**src/rtl/juez_carriles.sv**
```systemverilog
// Judges drum-pad presses against falling notes on LANES lanes: per-lane hit windows,
// saturating score with combo multiplier, miss counting and game-over.
module juez_carriles #(
  parameter int LANES      = 5,
  parameter int POS_W      = 10,
  parameter int SCORE_W    = 13,
  parameter int TARGET_Y   = 410,
  parameter int WINDOW     = 16,
  parameter int MISS_LIMIT = 8,
  parameter int COMBO_STEP = 8,
  parameter int MAX_MULT   = 4
) (
  input  logic                   clk,
  input  logic                   reset,
  input  logic                   enable,
  input  logic [LANES-1:0]       botones,
  input  logic [LANES-1:0]       note_valid,
  input  logic [LANES*POS_W-1:0] note_y,
  output logic [SCORE_W-1:0]     score,
  output logic [7:0]             combo,
  output logic [2:0]             mult,
  output logic [3:0]             misses,
  output logic                   perdio,
  output logic [LANES-1:0]       leds
);

  localparam int CW    = $clog2(LANES + 1);
  localparam int SUM_W = SCORE_W + CW + 3;
  localparam logic [POS_W:0] WIN_LO   = (POS_W+1)'(TARGET_Y - WINDOW);
  localparam logic [POS_W:0] WIN_HI   = (POS_W+1)'(TARGET_Y + WINDOW);
  localparam logic [3:0]     MISS_MAX = 4'(MISS_LIMIT);
  localparam logic [2:0]     MULT_MAX = 3'(MAX_MULT);

  typedef enum logic [1:0] {WAIT, ARMED, DONE} laneState_t;
  typedef enum logic [1:0] {IDLE, PLAY, OVER} gameState_t;

  gameState_t       gameState;
  logic             enablePrev;
  logic [LANES-1:0] syncA, syncB, syncC, pressReg;
  logic [LANES-1:0] laneHit, laneMiss;
  logic             active, startGame;
  logic [CW-1:0]    hitCount, missCount;
  logic [SUM_W-1:0] scoreSum;
  logic [8:0]       comboSum, multStep;
  logic [CW+4:0]    missSum;
  logic [SCORE_W-1:0] scoreNext;
  logic [7:0]       comboNext;
  logic [3:0]       missesNext;
  logic [2:0]       multNext;

  assign startGame = (gameState == IDLE) && enable && !enablePrev;
  // Once the miss limit is reached the board freezes until the game-over state takes over.
  assign active    = (gameState == PLAY) && enable && (misses != MISS_MAX);
  assign perdio    = (gameState == OVER);

  always_ff @(posedge clk or negedge reset) begin
    if (!reset) begin
      syncA    <= '0;
      syncB    <= '0;
      syncC    <= '0;
      pressReg <= '0;
    end else begin
      syncA    <= botones;
      syncB    <= syncA;
      syncC    <= syncB;
      pressReg <= syncB & ~syncC;
    end
  end

  genvar gi;
  generate
    for (gi = 0; gi < LANES; gi++) begin : gLane
      logic [POS_W:0] posY;
      logic           inWin, past, newNote, hit, miss;
      laneState_t     state, stateNext;

      assign posY    = {1'b0, note_y[gi*POS_W +: POS_W]};
      assign inWin   = note_valid[gi] && (posY >= WIN_LO) && (posY <= WIN_HI);
      assign past    = note_valid[gi] && (posY > WIN_HI);
      assign newNote = !note_valid[gi] || (posY < WIN_LO);

      always_comb begin
        stateNext = state;
        hit       = 1'b0;
        miss      = 1'b0;
        case (state)
          WAIT: begin
            miss = pressReg[gi] || past;
            if (past)       stateNext = DONE;
            else if (inWin) stateNext = ARMED;
          end
          ARMED: begin
            hit  = pressReg[gi];
            miss = !pressReg[gi] && past;
            if (pressReg[gi] || past) stateNext = DONE;
          end
          DONE: begin
            miss = pressReg[gi];
            if (newNote) stateNext = WAIT;
          end
          default: stateNext = WAIT;
        endcase
      end

      always_ff @(posedge clk or negedge reset) begin
        if (!reset)         state <= WAIT;
        else if (startGame) state <= WAIT;
        else if (active)    state <= stateNext;
      end

      assign laneHit[gi]  = hit;
      assign laneMiss[gi] = miss;
    end
  endgenerate

  always_comb begin
    hitCount  = '0;
    missCount = '0;
    for (int i = 0; i < LANES; i++) begin
      hitCount  += CW'(laneHit[i]);
      missCount += CW'(laneMiss[i]);
    end
  end

  assign scoreSum   = SUM_W'(score) + SUM_W'(hitCount) * SUM_W'(mult);
  assign scoreNext  = (scoreSum[SUM_W-1:SCORE_W] != '0) ? '1 : scoreSum[SCORE_W-1:0];
  assign comboSum   = 9'(combo) + 9'(hitCount);
  assign comboNext  = (missCount != '0) ? 8'd0 : (comboSum[8] ? 8'hFF : comboSum[7:0]);
  assign missSum    = (CW+5)'(misses) + (CW+5)'(missCount);
  assign missesNext = (missSum >= (CW+5)'(MISS_LIMIT)) ? MISS_MAX : missSum[3:0];
  assign multStep   = 9'(combo / 8'(COMBO_STEP)) + 9'd1;
  assign multNext   = (multStep > 9'(MAX_MULT)) ? MULT_MAX : multStep[2:0];

  always_ff @(posedge clk or negedge reset) begin
    if (!reset) begin
      gameState  <= IDLE;
      enablePrev <= 1'b0;
      score      <= '0;
      combo      <= '0;
      mult       <= 3'd1;
      misses     <= '0;
      leds       <= '0;
    end else begin
      enablePrev <= enable;
      leds       <= '0;
      case (gameState)
        IDLE: begin
          if (startGame) begin
            gameState <= PLAY;
            score     <= '0;
            combo     <= '0;
            misses    <= '0;
            mult      <= 3'd1;
          end
        end
        PLAY: begin
          if (!enable)                gameState <= IDLE;
          else if (misses == MISS_MAX) gameState <= OVER;
          if (active) begin
            score  <= scoreNext;
            combo  <= comboNext;
            misses <= missesNext;
            mult   <= multNext;
            leds   <= laneHit;
          end
        end
        OVER: begin
          if (!enable) gameState <= IDLE;
        end
        default: gameState <= IDLE;
      endcase
    end
  end

endmodule

```
**config.mk**
```make
export PLATFORM = ihp-sg13g2
export DESIGN_NAME = juez_carriles
export DESIGN_NICKNAME = d
export VERILOG_FILES = /design/src/rtl/juez_carriles.sv
export SDC_FILE = /design/constraint.sdc
export NUM_CORES = 1
export LEC_CHECK = 0
export BUFFER_PORTS_ARGS = -buffer_cell sg13g2_buf_2
export CORE_UTILIZATION = 51
export CTS_CLUSTER_DIAMETER = 60
export DETAILED_ROUTE_END_ITERATION = 8
export PLACE_DENSITY_LB_ADDON = 0.25
export SYNTH_ARGS = -nofsm -noshare
export SYNTH_HDL_FRONTEND = slang
export SYNTH_SLANG_ARGS = --single-unit
```
**constraint.sdc**
```tcl
create_clock -name clk -period 2.45 [get_ports clk]
set_input_delay 0.3675 -clock clk [delete_from_list [all_inputs] [get_ports clk]]
set_output_delay 0.3675 -clock clk [all_outputs]
set_load 0.05 [all_outputs]
```
* Word-level counts from Yosys, hierarchy flattened
Index checks and enable logic that the tools add are counted.
** Storage, ports and cells
- Register bits after elaboration :: 66
- Input port bits :: 63
- Logic and storage cells :: 217
** Cells by class
- $mul :: 1
- Eq/ne operators :: 33
- Bitwise logic cells :: 2
- Reduce and logical (&&, ||, !) cells :: 62
- Add/sub/neg operators :: 12
- Multiplexer cells :: 69
- Order comparisons :: 22
** Operator list (count)
- 2-bit 2-to-1 mux :: 34
- 10-bit by 9-bit greater-or-equal comparator with 1-bit output (second input constant) :: 5
- 10-bit by 9-bit greater-than comparator with 1-bit output (second input constant) :: 5
- 10-bit by 9-bit less-or-equal comparator with 1-bit output (second input constant) :: 5
- 10-bit by 9-bit < comparator with 1-bit output (second input constant) :: 5
- 13-bit 2-to-1 mux :: 3
- 2-bit case mux with 3 select lines :: 6
- 8-bit 2-to-1 mux :: 4
- 3-bit inequality test (second input constant) :: 10
- 13-bit case mux with 2 select lines :: 1
- 1-bit logical AND :: 24
- 4-bit inequality test (second input constant) :: 6
- 4-bit AND reduction :: 5
- 8-bit case mux with 2 select lines :: 1
- 1-bit case mux with 3 select lines :: 5
- 13-bit by 6-bit adder with 14-bit output :: 1
- 3-bit by 1-bit adder with 3-bit output :: 4
- 2-bit by 1-bit == test with 1-bit output (second input constant) :: 6
- 2-bit == test (second input constant) :: 6
- 2-bit logical NOT :: 6
- 4-bit 2-to-1 mux :: 3
- 1-bit logical NOT :: 11
- 1-bit logical OR :: 10
- 5-bit 2-to-1 mux :: 2
- other kinds (21) :: 33

* Logic depth before layout (Yosys ltp)
Gate-level depths: netlist of the first run.
- Word-level depth :: 13
- Mapped depth :: 17
- Mapped depth without buffers :: 12

* Worst setup path after synthesis of the first run
No wires, ideal clock.
- Path type :: register to register
- Start point :: register gLane[1].state[0]
- End point :: register score[8]
- Required time :: 2332 ps
- Setup slack :: 85 ps
- Data arrival time :: 2247 ps
- Library setup time :: 118 ps
- Stages on the path, launching flop included :: 14
- Cell sequence :: dfrbpq_1 -> nand3b_1 -> buf_8 -> xnor2_1 -> xnor2_1 -> xnor2_1 -> nand2_2 -> a221oi_1 -> o21ai_1 -> a221oi_1 -> o21ai_1 -> a21oi_2 -> mux2_1 -> and2_1
** On the way
- Cells in the longest elaborated chain, start to end :: 12
** Ends and longest elaborated chain
- from (decl) :: line 75 : laneState_t state, stateNext;
- from (signal assigned) :: line 108 : else if (active) state <= stateNext;
- 2-bit by 1-bit == test with 1-bit output (*) :: line 86 : case (state)
- 1-bit 2-to-1 mux (*) :: line 86
- 1-bit by 1-bit adder with 2-bit output (*) :: line 120 : hitCount += CW'(laneHit[i]);
- 2-bit by 1-bit adder with 3-bit output (*) :: line 120
- 3-bit by 1-bit adder with 3-bit output (*) (2 in series) :: line 120
- 3-bit by 3-bit multiplier with 6-bit output (*) :: line 125 : assign scoreSum = SUM_W'(score) + SUM_W'(hitCount) * SUM_W'(mult);
- 13-bit by 6-bit adder with 14-bit output (*) :: line 125
- 6-bit nonzero test :: line 126 : assign scoreNext = (scoreSum[SUM_W-1:SCORE_W] != '0) ? '1 : scoreSum[SCORE_W-1:0];
- 13-bit 2-to-1 mux (*) :: line 126
- 13-bit 2-to-1 mux (*) :: line 159 : if (active) begin
- 13-bit case mux with 2 select lines (*) :: line 146 : case (gameState)
- to (signal assigned) :: line 160 : score <= scoreNext;
- to (decl) :: line 19 : output logic [SCORE_W-1:0] score,
Mark *: on every way between the ends. The rest lies on a longest branch, timed or not. The select of a mux whose other input is x is not followed.
A chain may end at the register's enable or synchronous reset.

* Worst setup path after layout of the first run
- Start point :: register gLane[4].state[1]
- End point :: register score[9]
** On the way
- Cells in the longest elaborated chain, start to end :: 9
** Ends and longest elaborated chain (line)
- from (decl) :: 75
- from (signal assigned) :: 108
- 2-bit by 1-bit == test with 1-bit output (*) :: 86
- 1-bit 2-to-1 mux (*) :: 86
- 3-bit by 1-bit adder with 3-bit output (*) :: 120
- 3-bit by 3-bit multiplier with 6-bit output (*) :: 125
- 13-bit by 6-bit adder with 14-bit output (*) :: 125
- 6-bit nonzero test :: 126
- 13-bit 2-to-1 mux (*) :: 126
- 13-bit 2-to-1 mux (*) :: 159
- 13-bit case mux with 2 select lines (*) :: 146
Marks and branches as above.

==> run_results.csv, run 1 <==
group,metric,value,unit
run_status,status,"complete, but fails checks",
run_status,violations,"fanout limit",
timing,hold_viol,0,
drt,drt_iter0_drc,342,
clock_tree,cts_tree,"done",
setup_path,r2r_start,"gLane[4].state[1]",
clock_tree,clk_pin_slew,30,ps
floorplanning,die_area,0.0259,sq mm
drt,wl_metal4,1010,um
drt,wire_per_inst,24.1,um
timing,fmax,417,MHz
timing,post-route-period-util,98.0,%
final_layout,diodes,0,
hold_path,min_from,"botones[1]",
yosys,seq_area_frac_synth,40.0,%
job,maxCapViolations,0,
drt,final_antenna_net_count,0,
final_layout,fill_cells,775,
floorplanning,start_util,53.4,%
power,vdd_drop_max,7.82,mV
drt,viasPerCell,6.33,
yosys,synth_fp_nets,645,
setup_path,cp.required,2660,ps
global_routing,grt_max_degree,17,
timing,period_minus_slack,2400,ps
placement,gp_congestion,0.488,
setup_path,cp-startpoint,"gLane[4].state[1]",
setup_path,startpoint_type,"flop",
setup_path,crit_path_max_fanout,8,
yosys,syn-cell-area,0.00809,sq mm
drt,wirelength,18900,um
yosys,synthTopCellsByArea,"dfrbpq_1 (40%), o21ai_1 (6.7%), a21oi_1 (6.5%)",
setup_path,end_kind,"flop",
clock_tree,cts_root_buf,"buf_4",
timing,slew_headroom,79.9,%
power,leakage,374,nW
final_layout,drive_gt1_share,19.0,%
timing,worstMarginPinSlew,503,ps
yosys,ys_warn_count,1,
timing,drv_fanout,1,
yosys,avgSynthCellArea,13.9,sq um
floorplanning,tapCellCount,0,
clock_tree,cts_max_level,4,
timing,hold_ws,121,ps
floorplanning,std_cell_rows,32,
floorplanning,dieHeight,161,um
clock_tree,cts_sinks,66,
clock_tree,cts_made_buffers,17,
drt,wl_metal2,10400,um
final_layout,design_area,0.0101,sq mm
global_routing,grtUsageTotal,9.52,%
yosys,synth.distinct_cells,31,
yosys,ys_ff_latch,66,
global_routing,grt_pass1_wl,29300,um
drt,dr_wl_metal3,7420,um
floorplanning,pin_count,97,
placement,io_buffers,96,
final_layout,final_nets,834,
timing,final-max-slew-violation-count,0,
timing,rsz0062_at_grt,"yes",
timing,clock_skew,5.99,ps
yosys,yosysTopAreaCell,"dfrbpq_1",
clock_tree,clk_latency,330,ps
drt,drc,0,
floorplanning,core-area,0.0152,sq mm
global_routing,grt_pass1_vias,4677,
floorplanning,die_w,161,um
global_routing,overflow,0,
clock_tree,cts_hold_buf,0,
clock_tree,clk_path_buf_depth,2,
placement,hpwl,14300,um
final_layout,multi_input_comb_area,0.00449,sq mm
drt,via_count,4957,
final_layout,seq_area,0.00324,sq mm
yosys,syn-instance-count,582,
power,powerDensity,337,mW/mm^2
setup_path,worstPathArrival,2610,ps
final_layout,final_cells,783,
placement,dp_cells,707,
final_layout,synthToLayoutAreaGrowth,24.5,%
drt,first_pass_iters,5,
placement,post_dp_cell_area,0.00917,sq mm
timing,setup_viol,0,
hold_path,hp-class,"input pin to flop",
setup_path,critPathKind,"flop to flop",
global_routing,antenna_found_initial,0,
yosys,synth_top_area_share,40.0,%
## routing by layer
metal / part of all wire, % / GRT usage, % / vias up
Metal1: - / - / 2503
Metal2: 55 / 25.6 / 2242
Metal3: 39 / 13.9 / 207
Metal4: 5.4 / 0 / 5
Metal5: 0.28 / 0 / -
## timing repair
action / CTS / global route
cloned: 0 / 0
setup buffers: 9 / 36
resized for setup: 0 / 25
endpoints found under the setup margin: 7 / 21
pin swaps: 5 / 29
## area by class of cell
class / count / area share [%]
Inverter: 34 / 1.84
Clock buffer: 17 / 3.89
Multi-Input combinational cell: 452 / 44.5
Timing Repair Buffer: 200 / 16.8
Sequential cell: 66 / 32.2
Clock inverter: 14 / 0.757
## synthesized netlist by cell type
master and n:
and3_1 9, buf_2 5, nor2b_1 15, nand2b_1 11, nand2_2 1, a21oi_1 58, nor3_1 29, nand3b_1 10
a221oi_1 15, nand4_1 12, buf_8 1, nor4_1 6, xnor2_1 15, nand2_1 56, or4_1 5, o21ai_1 60
dfrbpq_1 66, buf_1 24, mux2_1 7, nor2_1 58, nor2_2 1, a21oi_2 2, nand3_1 20, or2_1 1
inv_1 34, and4_1 5, a21o_1 20, or3_1 8, a22oi_1 12, and2_1 14, xor2_1 2
## report_power, final
group	switching, mW	total, mW	internal [mW]
Combinational	0.527	0.877	0.349
Clock	0.330	0.839	0.509
Sequential	0.0677	1.68	1.61
Total	0.925	3.39	2.47
## sequential cells by signal, indices dropped and copies added (netlist names)
| name | cells |
|---|---|
| syncA | 5 |
| score | 13 |
| syncB | 5 |
| leds | 5 |
| misses | 4 |
| gameState | 2 |
| enablePrev | 1 |
| pressReg | 5 |
| mult | 3 |
| gLane.state | 10 |
| syncC | 5 |
| combo | 8 |
## through the flow
step / power, mW / TNS [ps] / util (%) / worst slack [ps]
6_report: 3.39 / 0 / 66.5 / 49.7
5_1_grt: 3.55 / -1520 / 66.5 / -156
4_1_cts: 3.34 / 0 / 64.0 / 5.68
3_5_place_dp: 2.47 / -84.1 / 60.5 / -34.9
3_3_place_gp: 2.45 / 0 / 60.5 / 77.0
2_1_floorplan: 2.22 / 0 / - / 84.9
## final timing paths
path / endpoint / slack [ps] / cells after the start
min reg2reg: syncB[2] / 190 / 0
min: syncA[1] / 120 / 1
max reg2reg: score[9] / 50 / 17
max in group asynchronous: gLane[3].state[0] / 1580 / 4
max: score[9] / 50 / 17
min in group asynchronous: combo[6] / 250 / 1
## worst max-delay path: stages, from the launching register on
cell and delay [ps]:
dfrbpq_2 190, nand3b_1 180, buf_2 130, buf_2 120, o21ai_1 130, nand3_1 190, and4_2 170, nand2_1 40
and4_2 220, nand3_1 190, a21o_1 170, o21ai_1 70, buf_1 120, a21oi_2 70, buf_8 90, buf_1 60
a21oi_1 70, nand2b_1 80
## kinds of logic after synthesis
group	synth area share [%]
muxes	1.57
buffers and inverters	5.30
DFF	40.0
AOI/OAI and AO/OA	21.0
xor gates and xnor gates	3.05
and+or+nand+nor	29.1
## cells in the final DEF (no fill, tap or decap), types with 9 or more instances in the layout
master and count:
a221oi_1 15, buf_8 18, nand3_1 20, xnor2_1 15, a22oi_1 12, nand3b_1 10
nor2_1 56, inv_1 48, dfrbpq_1 62, nand2b_1 11, a21o_1 20, buf_2 107
and2_1 13, and3_1 9, o21ai_1 60, nand4_1 12, buf_1 89, a21oi_1 56
nor2b_1 14, nand2_1 54, nor3_1 27
No activity file was read; power rests on OpenSTA's default activity.
==> run 2: changes to the inputs <==
--- a/config.mk
+++ b/config.mk
@@ -8,3 +8,3 @@
 export BUFFER_PORTS_ARGS = -buffer_cell sg13g2_buf_2
-export CORE_UTILIZATION = 51
+export CORE_UTILIZATION = 50
 export CTS_CLUSTER_DIAMETER = 60
--- a/constraint.sdc
+++ b/constraint.sdc
@@ -3,2 +3,2 @@
 set_output_delay 0.3675 -clock clk [all_outputs]
-set_load 0.05 [all_outputs]
+set_load 0.005 [all_outputs]
==> run 2 against run 1 <==
  * The flow still finishes with violations (fanout limit)
  * Final area down 0.61%
  * Largest power group unchanged
  * Combinational power fell by 9.2%
  * Critical endpoint is now score[8]
  * Global-route usage grew 0.076 points
  * Routed wire length increased by 1.2%
  * Critical path depth decreased by 2
  * Worst hold slack improved by 1.8 ps
  * Sequential share of layout area increased by 0.29 points
  * Maximum frequency is 0.26% lower
  * Highest routed layer unchanged
  * Sequential cell count stayed put
  * Power is 2.0% lower
==> run_results.csv, run 2 (synthesized netlist as in run 1, its figures left out) <==
group,metric,value,unit
final_layout,synthToLayoutAreaGrowth,23.8,%
placement,hpwl,14500,um
power,p_sw,0.865,mW
clock_tree,clk_path_buf_depth,2,
timing,setup_viol,0,
global_routing,antenna_found_initial,0,
drt,dr_wl_metal3,7730,um
timing,worst_slack,43.4,ps
clock_tree,cts_hold_buf,0,
clock_tree,cts_max_level,4,
clock_tree,cts_root_buf,"buf_4",
power,p_sw_share,26.0,%
timing,rsz0062_at_grt,"yes",
drt,drt_iter0_drc,382,
drt,final_antenna_net_count,0,
clock_tree,clk_latency,330,ps
final_layout,final_nets,825,
final_layout,largest_register,"score",
timing,worstMarginPinSlew,411,ps
floorplanning,pin_count,97,
final_layout,multi_input_comb_area,0.00448,sq mm
setup_path,worstPathArrival,2620,ps
floorplanning,tapCellCount,0,
drt,drc,0,
floorplanning,core-area,0.0158,sq mm
final_layout,final_cells,774,
floorplanning,dieHeight,162,um
drt,wl_metal2,10100,um
power,fin_total_pwr,3.33,mW
floorplanning,die_w,162,um
final_layout,seq_area,0.00325,sq mm
drt,wire_per_inst,24.7,um
power,pwr-share-comb,23.9,%
power,vdd_drop_max,4.51,mV
final_layout,diodes,0,
clock_tree,cts_sinks,66,
setup_path,critPathKind,"flop to flop",
job,maxCapViolations,0,
timing,drv_fanout,1,
floorplanning,die_area,0.0263,sq mm
timing,slew_headroom,83.6,%
placement,io_buffers,96,
drt,wirelength,19100,um
timing,period_minus_slack,2410,ps
timing,final-max-slew-violation-count,0,
power,intPower,2.46,mW
drt,viasPerCell,6.49,
global_routing,overflow,0,
timing,fmax,416,MHz
floorplanning,std_cell_rows,33,
clock_tree,clk_pin_slew,40,ps
clock_tree,cts_made_buffers,17,
global_routing,grt_pass1_vias,4623,
timing,setup_tns,0,ps
setup_path,end_kind,"flop",
power,p_clk_share,25.4,%
final_layout,final_common_cell,"buf_2",
final_layout,drive_gt1_share,20.0,%
power,powerDensity,332,mW/mm^2
power,seq_power_share,50.6,%
final_layout,final_cell_mix,"buf_2 (108), buf_1 (78), o21ai_1 (60)",
setup_path,crit_path_max_fanout,8,
global_routing,grtUsageTotal,9.60,%
drt,wl_metal4,1260,um
run_status,status,"complete, but fails checks",
clock_tree,cts_tree,"done",
timing,clock_skew,8.41,ps
timing,post-route-period-util,98.2,%
final_layout,largest_register_ffs,13,
drt,via_count,5024,
final_layout,largestRegisters,"score: 13 flops, gLane.state: 10 flops, combo: 8 flops",
global_routing,grt_pass1_wl,29500,um
final_layout,fill_cells,851,
placement,dp_cells,703,
drt,dr.max_layer_used,"Metal5",
run_status,violations,"fanout limit",
placement,gp_congestion,0.556,
setup_path,startpoint_type,"flop",
global_routing,grt_max_degree,17,
hold_path,hp-class,"input pin to flop",
floorplanning,start_util,51.2,%
timing,hold_viol,0,
setup_path,cp.required,2670,ps
placement,pre_cts_ws,-48.3,ps
drt,first_pass_iters,4,
power,leakage,413,nW
run 2: layout make-up:
type | instances | share of cell area [%]
Multi-Input combinational cell | 452 | 44.8
Clock buffer | 17 | 3.92
Inverter | 34 | 1.85
Clock inverter | 14 | 0.761
Sequential cell | 66 | 32.5
Timing Repair Buffer | 191 | 16.3
run 2: timing repair:
action	in CTS	in global routing
endpoints found under the setup margin	8	21
setup buffers	4	36
gates resized for setup	2	32
pin swaps	2	28
run 2: worst max-delay path: stages, from the launching register on:
cell      delay [ps]
dfrbpq_2         200
nand3b_1         120
buf_1            100
xnor2_1          110
xnor2_1          140
buf_2            130
xnor2_1          190
buf_1            110
a221oi_1         200
o21ai_1          120
a221oi_1         220
o21ai_1          120
buf_1             90
a21oi_2          150
mux2_1           200
and2_1            80
run 2: final timing paths:
path                                         from                end  slack [ps]  depth (start not counted)
worst max-delay path            gLane[0].state[0]           score[8]          40                         15
worst min-delay path                   botones[2]           syncA[2]         120                          1
worst max register to register  gLane[0].state[0]           score[8]          40                         15
worst min register to register           syncA[1]           syncB[1]         200                          0
max in group asynchronous                   reset            leds[0]        1500                          4
min in group asynchronous                   reset  gLane[0].state[0]         310                          1
run 2: per-stage QoR:
step           area, sq um  hold WS (ps)  util, %
3_3_place_gp          9140           184     57.8
3_5_place_dp          9140           184     57.8
6_report             10000           123     63.3
2_1_floorplan         8090           184        -
5_1_grt              10000          79.7     63.3
4_1_cts               9640           105     61.0
run 2: power by group through the flow:
stage          Sequential (mW)  Clock, mW  Combinational, mW
5_1_grt                   1.70      0.912              0.881
6_report                  1.68      0.846              0.796
3_5_place_dp              1.70          0              0.698
4_1_cts                   1.68      0.856              0.704
3_3_place_gp              1.69          0              0.671
2_1_floorplan             1.68          0              0.471
run 2: metal layers:
layer | vias up | global-route usage [%]
Metal3 | 258 | 14.3
Metal1 | 2485 | -
Metal2 | 2279 | 25.3
Metal5 | - | 0
Metal4 | 2 | 0.0690
